### src/rtl/rot_addr_gen.sv
// rot_addr_gen: command address generator for tiled image rotation.
// Walks the padded source image tile by tile in row-major order. For each
// tile it issues TILE read commands (one per source line), then TILE write
// commands to the rotated destination tile position.
// Ports:
//   I_AG_HCLK, I_AG_HRESET_N      clock, async active-low reset
//   I_AG_START, I_AG_ABORT        job start pulse, synchronous abort
//   I_AG_HEIGHT/WIDTH             source size in pixels
//   I_AG_DEGREES/DIRECTION        rotation amount and sense (1=clockwise)
//   I_AG_SRC_BASE/DST_BASE        base byte addresses
//   I_AG_CMD_READY                downstream handshake
//   O_AG_CMD_VALID/ADDR/WRITE     command out (held while stalled)
//   O_AG_CMD_BEATS                constant beats per line command
//   O_AG_BUSY/DONE/ERR            job status
//   O_AG_NEW_H/NEW_W              destination dimensions
module rot_addr_gen #(
  parameter int ADDR_W  = 32,
  parameter int DIM_W   = 16,
  parameter int TILE_LG = 3,
  parameter int BPP     = 3,
  parameter int BEAT_B  = 4,
  parameter int MAX_DIM = 16383
) (
  input  logic              I_AG_HCLK,
  input  logic              I_AG_HRESET_N,
  input  logic              I_AG_START,
  input  logic              I_AG_ABORT,
  input  logic [DIM_W-1:0]  I_AG_HEIGHT,
  input  logic [DIM_W-1:0]  I_AG_WIDTH,
  input  logic [1:0]        I_AG_DEGREES,
  input  logic              I_AG_DIRECTION,
  input  logic [ADDR_W-1:0] I_AG_SRC_BASE,
  input  logic [ADDR_W-1:0] I_AG_DST_BASE,
  input  logic              I_AG_CMD_READY,
  output logic              O_AG_CMD_VALID,
  output logic [ADDR_W-1:0] O_AG_CMD_ADDR,
  output logic              O_AG_CMD_WRITE,
  output logic [7:0]        O_AG_CMD_BEATS,
  output logic              O_AG_BUSY,
  output logic              O_AG_DONE,
  output logic              O_AG_ERR,
  output logic [DIM_W-1:0]  O_AG_NEW_H,
  output logic [DIM_W-1:0]  O_AG_NEW_W
);

  localparam int TILE  = 1 << TILE_LG;
  localparam int BEATS = TILE * BPP / BEAT_B;

  typedef enum logic [1:0] {IDLE, READ, WRITE} state_t;

  state_t              state;
  logic [ADDR_W-1:0]   src_q, dst_q;
  logic [DIM_W-1:0]    pw_q, dw_q, th_q, tw_q;
  logic [DIM_W-1:0]    tr_q, tc_q;
  logic [TILE_LG-1:0]  line_q;
  logic [1:0]          rot_q;

  assign O_AG_CMD_BEATS = 8'(BEATS);

  // Start-time decode of the raw inputs
  logic [DIM_W:0]   h_sum, w_sum;
  logic [DIM_W-1:0] th_in, tw_in, ph_in, pw_in;
  logic [1:0]       rot_in;
  logic             legal;

  assign h_sum  = {1'b0, I_AG_HEIGHT} + (DIM_W+1)'(TILE - 1);
  assign w_sum  = {1'b0, I_AG_WIDTH}  + (DIM_W+1)'(TILE - 1);
  assign th_in  = DIM_W'(h_sum >> TILE_LG);
  assign tw_in  = DIM_W'(w_sum >> TILE_LG);
  assign ph_in  = th_in << TILE_LG;
  assign pw_in  = tw_in << TILE_LG;
  // counter-clockwise D is clockwise (4-D) mod 4, i.e. -D in two bits
  assign rot_in = I_AG_DIRECTION ? I_AG_DEGREES : 2'd0 - I_AG_DEGREES;
  assign legal  = (I_AG_HEIGHT != '0) && (I_AG_WIDTH != '0) &&
                  (I_AG_HEIGHT <= DIM_W'(MAX_DIM)) && (I_AG_WIDTH <= DIM_W'(MAX_DIM));

  // Position of the command that follows the current handshake
  logic               last_line, last_col, last_row;
  logic [DIM_W-1:0]   nxt_tr, nxt_tc;
  logic [TILE_LG-1:0] nxt_line;
  logic               nxt_write;

  assign last_line = (line_q == TILE_LG'(TILE - 1));
  assign last_col  = (tc_q == tw_q - DIM_W'(1));
  assign last_row  = (tr_q == th_q - DIM_W'(1));

  always_comb begin
    nxt_tr    = tr_q;
    nxt_tc    = tc_q;
    nxt_line  = line_q + TILE_LG'(1);
    nxt_write = O_AG_CMD_WRITE;
    if (last_line) begin
      nxt_line  = '0;
      nxt_write = !O_AG_CMD_WRITE;
      if (O_AG_CMD_WRITE) begin
        if (last_col) begin
          nxt_tc = '0;
          nxt_tr = tr_q + DIM_W'(1);
        end else begin
          nxt_tc = tc_q + DIM_W'(1);
        end
      end
    end
  end

  // Destination tile of the next source tile
  logic [DIM_W-1:0] dr, dc;

  always_comb begin
    dr = nxt_tr;
    dc = nxt_tc;
    case (rot_q)
      2'd1: begin
        dr = nxt_tc;
        dc = th_q - DIM_W'(1) - nxt_tr;
      end
      2'd2: begin
        dr = th_q - DIM_W'(1) - nxt_tr;
        dc = tw_q - DIM_W'(1) - nxt_tc;
      end
      2'd3: begin
        dr = tw_q - DIM_W'(1) - nxt_tc;
        dc = nxt_tr;
      end
      default: ;
    endcase
  end

  // All products carried at full address width; wraps modulo 2^ADDR_W
  logic [ADDR_W-1:0] rd_row, wr_row, rd_addr, wr_addr, nxt_addr;

  assign rd_row   = (ADDR_W'(nxt_tr) << TILE_LG) + ADDR_W'(nxt_line);
  assign wr_row   = (ADDR_W'(dr) << TILE_LG) + ADDR_W'(nxt_line);
  assign rd_addr  = src_q + (rd_row * ADDR_W'(pw_q) + (ADDR_W'(nxt_tc) << TILE_LG)) * ADDR_W'(BPP);
  assign wr_addr  = dst_q + (wr_row * ADDR_W'(dw_q) + (ADDR_W'(dc) << TILE_LG)) * ADDR_W'(BPP);
  assign nxt_addr = nxt_write ? wr_addr : rd_addr;

  always_ff @(posedge I_AG_HCLK or negedge I_AG_HRESET_N) begin
    if (!I_AG_HRESET_N) begin
      state          <= IDLE;
      src_q          <= '0;
      dst_q          <= '0;
      pw_q           <= '0;
      dw_q           <= '0;
      th_q           <= '0;
      tw_q           <= '0;
      tr_q           <= '0;
      tc_q           <= '0;
      line_q         <= '0;
      rot_q          <= '0;
      O_AG_CMD_VALID <= 1'b0;
      O_AG_CMD_ADDR  <= '0;
      O_AG_CMD_WRITE <= 1'b0;
      O_AG_BUSY      <= 1'b0;
      O_AG_DONE      <= 1'b0;
      O_AG_ERR       <= 1'b0;
      O_AG_NEW_H     <= '0;
      O_AG_NEW_W     <= '0;
    end else begin
      O_AG_DONE <= 1'b0;
      O_AG_ERR  <= 1'b0;
      case (state)
        IDLE: begin
          if (I_AG_START) begin
            if (legal) begin
              state          <= READ;
              src_q          <= I_AG_SRC_BASE;
              dst_q          <= I_AG_DST_BASE;
              pw_q           <= pw_in;
              dw_q           <= rot_in[0] ? ph_in : pw_in;
              th_q           <= th_in;
              tw_q           <= tw_in;
              rot_q          <= rot_in;
              tr_q           <= '0;
              tc_q           <= '0;
              line_q         <= '0;
              O_AG_CMD_VALID <= 1'b1;
              O_AG_CMD_ADDR  <= I_AG_SRC_BASE;
              O_AG_CMD_WRITE <= 1'b0;
              O_AG_BUSY      <= 1'b1;
              O_AG_NEW_H     <= rot_in[0] ? pw_in : ph_in;
              O_AG_NEW_W     <= rot_in[0] ? ph_in : pw_in;
            end else begin
              O_AG_ERR <= 1'b1;
            end
          end
        end
        default: begin
          if (I_AG_ABORT) begin
            state          <= IDLE;
            tr_q           <= '0;
            tc_q           <= '0;
            line_q         <= '0;
            O_AG_CMD_VALID <= 1'b0;
            O_AG_CMD_WRITE <= 1'b0;
            O_AG_BUSY      <= 1'b0;
          end else if (O_AG_CMD_VALID && I_AG_CMD_READY) begin
            if (state == WRITE && last_line && last_row && last_col) begin
              state          <= IDLE;
              tr_q           <= '0;
              tc_q           <= '0;
              line_q         <= '0;
              O_AG_CMD_VALID <= 1'b0;
              O_AG_CMD_WRITE <= 1'b0;
              O_AG_BUSY      <= 1'b0;
              O_AG_DONE      <= 1'b1;
            end else begin
              state          <= nxt_write ? WRITE : READ;
              tr_q           <= nxt_tr;
              tc_q           <= nxt_tc;
              line_q         <= nxt_line;
              O_AG_CMD_WRITE <= nxt_write;
              O_AG_CMD_ADDR  <= nxt_addr;
            end
          end
        end
      endcase
    end
  end

endmodule
### config.mk
export PLATFORM = ihp-sg13g2
export DESIGN_NAME = rot_addr_gen
export DESIGN_NICKNAME = d
export VERILOG_FILES = /design/src/rtl/rot_addr_gen.sv
export SDC_FILE = /design/constraint.sdc
export NUM_CORES = 2
export LEC_CHECK = 0
export BUFFER_PORTS_ARGS = -buffer_cell sg13g2_buf_2
export CAP_MARGIN = 25
export CORE_AREA = 18 18 406 409
export CTS_BUF_LIST = sg13g2_buf_2 sg13g2_buf_4 sg13g2_buf_8
export CTS_CLUSTER_DIAMETER = 30
export CTS_CLUSTER_SIZE = 5
export DETAILED_ROUTE_END_ITERATION = 10
export DIE_AREA = 0 0 424 427
export HOLD_SLACK_MARGIN = 0.02
export PLACE_DENSITY = 0.92
export SLEW_MARGIN = 0
export SYNTH_ARGS = -nofsm -noshare
export SYNTH_HDL_FRONTEND = slang
export SYNTH_SLANG_ARGS = --single-unit
### constraint.sdc
create_clock -name I_AG_HCLK -period 7.7 [get_ports I_AG_HCLK]
set_input_delay 1.155 -clock I_AG_HCLK [delete_from_list [all_inputs] [get_ports I_AG_HCLK]]
set_output_delay 1.155 -clock I_AG_HCLK [all_outputs]
set_load 0.02 [all_outputs]
# --- Word-level counts from Yosys, hierarchy flattened ---
# Index checks and enable logic that the tools add are counted.
word_totals:
  regBits: 212
  output_inout_bits: 77
  wordCells: 130
classes:
  add_sub_neg: 16
  mul: 4
  magnitude_cmp: 2
  eq_ne: 11
  muxes: 62
  reduce_logical: 18
op_table:
  columns: ["cell", "n"]
  rows:
  - ["$mux 16", 18]
  - ["$mux 32", 7]
  - ["$pmux 16 s3", 2]
  - ["$add 32x19->32", 2]
  - ["$add 32x32->32", 2]
  - ["$mul 32x2->32 const B", 2]
  - ["$add 19x3->20", 2]
  - ["$add 16x3->17 const B", 2]
  - ["$add 16x1->16 const B", 2]
  - ["$eq 16x16->1", 2]
  - ["$le 16x14->1 const B", 2]
  - ["$mul 20x16->32", 1]
  - ["$reduce_bool 16->1", 2]
  - ["$sub 16x16->16", 2]
  - ["$sub 14x1->15 const B", 2]
  - ["$mul 20x13->29", 1]
  - ["$mux 3", 7]
  - ["$mux 1", 20]
  - ["$mux 2", 8]
  - ["$logic_and 1x1->1", 7]
  - ["$eq 2x2->1 const B", 3]
  - ["$reduce_and 3->1", 2]
  - ["$reduce_bool 3->1", 2]
  - ["$reduce_and 5->1", 1]
  - ["other kinds (10)", 12]

# --- Logic depth before layout (Yosys ltp) ---
logic_depth:
  depth_word: 17
  depth_mapped: 75
  ltp_nobuf: 47

# --- Least setup slack after synthesis ---
# OpenSTA, ideal clock, no wires.
synth_timing:
  kind: "register -> register"
  startpoint: "reg pw_q[4]"
  endpoint: "reg O_AG_CMD_ADDR[29]"
  arrival_ns: 7.766
  required_time_ns: 7.561
  path_slack_ns: -0.204
  stages_incl_launch_ff: 72
  n_path_buf: 24
  period_less_slack_ns: 7.904
  cell_sequence: "dfrbpq_1 buf_8 or4_1 buf_4 or4_1 buf_2 mux2_1 nor4_2 buf_4 nand4_1 nor3_2 xor2_1 buf_4 a21oi_1 a22oi_1 buf_8 nand3_1 buf_2 [36 not listed] buf_2 nand2_2 buf_4 xnor2_1 buf_4 a221oi_1 o21ai_1 o21ai_1 a21o_2 buf_8 and2_1 buf_8 nor2_1 or4_1 a221oi_1 xnor2_1 o21ai_1 a221oi_1"
synth_between:
  elab_chain_cells: 9
synth_lines:
  columns: ["item", "line_no", "source"]
  rows:
  - ["start, declared", "53", "logic [DIM_W-1:0] pw_q, dw_q, th_q, tw_q;"]
  - ["start signal, assigned", "169", "pw_q <= pw_in;"]
  - ["$mul 20x13->29", "134", "assign rd_addr = src_q + (rd_row * ADDR_W'(pw_q) + (ADDR_W'(nxt_tc) << TILE_LG)) * ADDR_W'(BPP);"]
  - ["$add 32x19->32", "134", null]
  - ["$mul 32x2->32", "134", null]
  - ["$add 32x32->32", "134", null]
  - ["$mux 32", "136", "assign nxt_addr = nxt_write ? wr_addr : rd_addr;"]
  - ["$mux 32", "198", "if (state == WRITE && last_line && last_row && last_col) begin"]
  - ["$mux 32", "197", "end else if (O_AG_CMD_VALID && I_AG_CMD_READY) begin"]
  - ["$mux 32", "189", "if (I_AG_ABORT) begin"]
  - ["$mux 32", "162", "case (state)"]
  - ["end signal, assigned", "213", "O_AG_CMD_ADDR <= nxt_addr;"]
  - ["end, declared", "36", "output logic [ADDR_W-1:0] O_AG_CMD_ADDR,"]
# Every way passes these cells. The select of a mux whose other input is x is not followed.
# A chain may end at the register's enable or synchronous reset.

# --- Worst setup path in the final report ---
layout_timing:
  startpoint: "reg pw_q[7]"
  endpoint: "reg O_AG_CMD_ADDR[30]"
# The elaborated chain is that of the path after synthesis.

==> run_results.csv <==
group,metric,value,unit
hold_path,hold_class,"register to register",
critical_path,crit_end,"O_AG_CMD_ADDR[30]",
critical_path,path_class,"register to register",
cells_and_area,regArea,9420,um2
critical_path,cp_common_cell,"a221oi_1",
cells_and_area,fin_nets,9836,
cells_and_area,stdcell_count,9730,
sta,fin_skew,32.2,ps
sta,hold_viol,0,
die,start_util,0.605,
sta,drv_fanout,1,
sta,slew_headroom,0.674,
routing,vias,77700,
die,taps,0,
die,die_x,424,um
global_routing,overflow,0,
clocking,hold_buffers,0,
critical_path,worst_setup_path_start_kind,"register",
global_routing,grt_first_pass_wirelength,439000,um
synth,netlist.area_leader.share,0.137,
critical_path,slowest_stage,"xnor2_1",
sta,rsz0062_at_grt,"true",
die,pin_count,181,
critical_path,worstPathRequired,7940,ps
placement,place_inst,9418,
clocking,numCtsBuffers,49,
placement,dpl.hpwl,230000,um
critical_path,crit_fanout,8,
routing,drc,0,
synth,yosys_warnings,1,
sta,setup_viol,14,
clocking,htree_num_levels,5,
cells_and_area,drive_above_1_share,0.0725,
routing,wl_per_cell,35.0,um
clocking,clk_pin_slew,40,ps
die,die-area,181000,um2
cells_and_area,antennaDiodeCount,0,
sta,min_period,9740,ps
clocking,clock-root-buffer,"buf_8",
cells_and_area,syn_to_final_growth,11.3,%
status,status,"finished, violations left",
synth,avgSynthCellArea,10.8,um2
die,core,151000,um2
synth,synth_cells,8472,
cells_and_area,multiInputGateArea,70000,um2
synth,synth_area,91200,um2
routing,wirelength,341000,um
synth,ys_ff_latch,192,
global_routing,grt_pass1_vias,62100,
sta,tightest_slew,817,ps
routing,drtIter0Drc,12700,
critical_path,reg2reg_depth,58,
routing,vias_per_cell,7.98,
die,die_y,427,um
flow_run,max-cap-violations,0,
placement,finalWeightedCongestion,0.689,
synth,synth_most_common_cell,"nand2_1",
synth,synth_area_leaders,"xnor2_1 (14%), dfrbpq_1 (10%), o21ai_1 (8.6%), nand2_1 (8.3%), buf_1 (7.1%)",
critical_path,slowest_delay,360,ps
global_routing,grt_antenna_before_repair,1,
die,rows,103,
clocking,clock_sinks,192,
critical_path,regToRegSetupSlack,-2040,ps
critical_path,arrival,9980,ps
synth,synth_commonest_cells,"nand2_1 (1048), buf_1 (895), xnor2_1 (863)",
clocking,tritoncts,"built",
clocking,insertion_delay,370,ps
synth,seq_area_frac_synth,0.103,
routing,drtAntennaViolNets,0,
synth,synthDistinctLibCells,42,
critical_path,cp-end-kind,"register",
sta,slew_viol_final,0,
critical_path,reg2reg_to,"O_AG_CMD_ADDR[30]",
synth,synth_top_area_cell,"xnor2_1",
clocking,cts_buffer_depth,3,
sta,fmax,103,MHz
status,violations,"fanout limit, setup timing",
sta,finalCritPeriodShare,1.26,
cells_and_area,final.fill_count,6464,
critical_path,critPathLaunch,"pw_q[7]",
routing,first_pass_iters,11,
global_routing,grt_max_degree,17,
global_routing,grt_util_all_layers,0.202,
critical_path,r2r_start,"pw_q[7]",
sta,finalWorstSetupSlack,-2040,ps
placement,portBuffers,166,
synth,synth-main-ff-cell,"dfrbpq_1",
[layer usage]
layer / part of all wire / global-route usage / vias to the layer above / wire length [um]
Metal5: 0.050 / 0.0139 / - / 17000
Metal4: 0.28 / 0.0888 / 2327 / 94700
Metal3: 0.34 / 0.278 / 11900 / 115000
Metal2: 0.33 / 0.451 / 32700 / 114000
Metal1: - / - / 30700 / -
[worst min path at each step]
| stage | from | endpoint | slack, ps | cells past startpoint |
|---|---|---|---|---|
| after floorplan | th_q[13] | th_q[13] | 260 | 1 |
| after global placement | O_AG_NEW_H[15] | O_AG_NEW_H[15] | 270 | 1 |
| after detailed placement | O_AG_NEW_H[15] | O_AG_NEW_H[15] | 270 | 1 |
| after CTS | O_AG_NEW_H[15] | O_AG_NEW_H[15] | 280 | 1 |
| after global routing | O_AG_NEW_H[15] | O_AG_NEW_H[15] | 280 | 1 |
| final | O_AG_NEW_H[15] | O_AG_NEW_H[15] | 270 | 1 |
[placed cells by master (no fill, tap or decap), types with 170 or more instances in the layout]
| cell type | synthesis | routed |
|---|---|---|
| nand2_1 | 1048 | 1040 |
| a22oi_1 | 191 | 191 |
| xnor2_1 | 863 | 863 |
| and2_1 | 218 | 215 |
| a21oi_1 | 551 | 527 |
| dfrbpq_1 | 192 | 186 |
| nor2_1 | 776 | 767 |
| a21o_1 | 199 | 195 |
| nand2b_1 | 176 | 174 |
| nand3_1 | 275 | 275 |
| inv_1 | 292 | 292 |
| nor3_1 | 210 | 196 |
| buf_1 | 895 | 1947 |
| a221oi_1 | 170 | 170 |
| buf_2 | 220 | 423 |
| mux2_1 | 177 | 175 |
| o21ai_1 | 860 | 860 |
| xor2_1 | 259 | 259 |
[state kept, by name, indices dropped and copies added (netlist names), 2 cells and up]
signal         cells
O_AG_CMD_ADDR     32
line_q             3
tr_q              16
dst_q             32
tw_q               2
th_q              14
pw_q              12
rot_q              2
dw_q              13
src_q             32
O_AG_NEW_H        13
tc_q              16
[worst max-delay path: cells and delay by family (launching register included)]
family          cells  cell delay, ps
flops               1             200
mux                 3             590
xor+xnor            7            1430
buf+inv            12            1540
compound gates     19            3030
simple gates       17            2850
[metrics by stage]
stage                     hold WS, ps   util  cell area, um2  worst slack (ps)  setup TNS (ps)
after floorplan                   263      -           91300              -197            -383
after global placement            266  0.647           97500             -20.1           -28.9
after detailed placement          267  0.647           97500              -567           -2320
after CTS                         276  0.663           99900              -337           -1120
after global routing              285  0.673          102000             -1970          -15890
final                             272  0.673          102000             -2040          -15930
[layout make-up]
cell class                 instances  share of cell area
timing repair buffer            2434               0.190
sequential                       192              0.0928
inverter                         295              0.0159
tie                               14             0.00100
clock buffer                      49              0.0114
multi-input combinational       6746               0.689
[cell families after synthesis]
logic type | synth area share
mux | 0.0361
xor+xnor | 0.179
compound gates | 0.222
simple gates | 0.326
flops | 0.103
buf+inv | 0.134
other cells | 0.000159
[what timing repair did]
item | 4_1_cts | 5_1_grt
setup buffers | 128 | 147
cloned | 0 | 0
resized for setup | 71 | 107
setup endpoints to repair | 8 | 14
pin swaps | 158 | 202
Power is left out: the tool's default activity adds up to more than one toggle a clock period on the data nets, which glitch-free logic cannot reach.
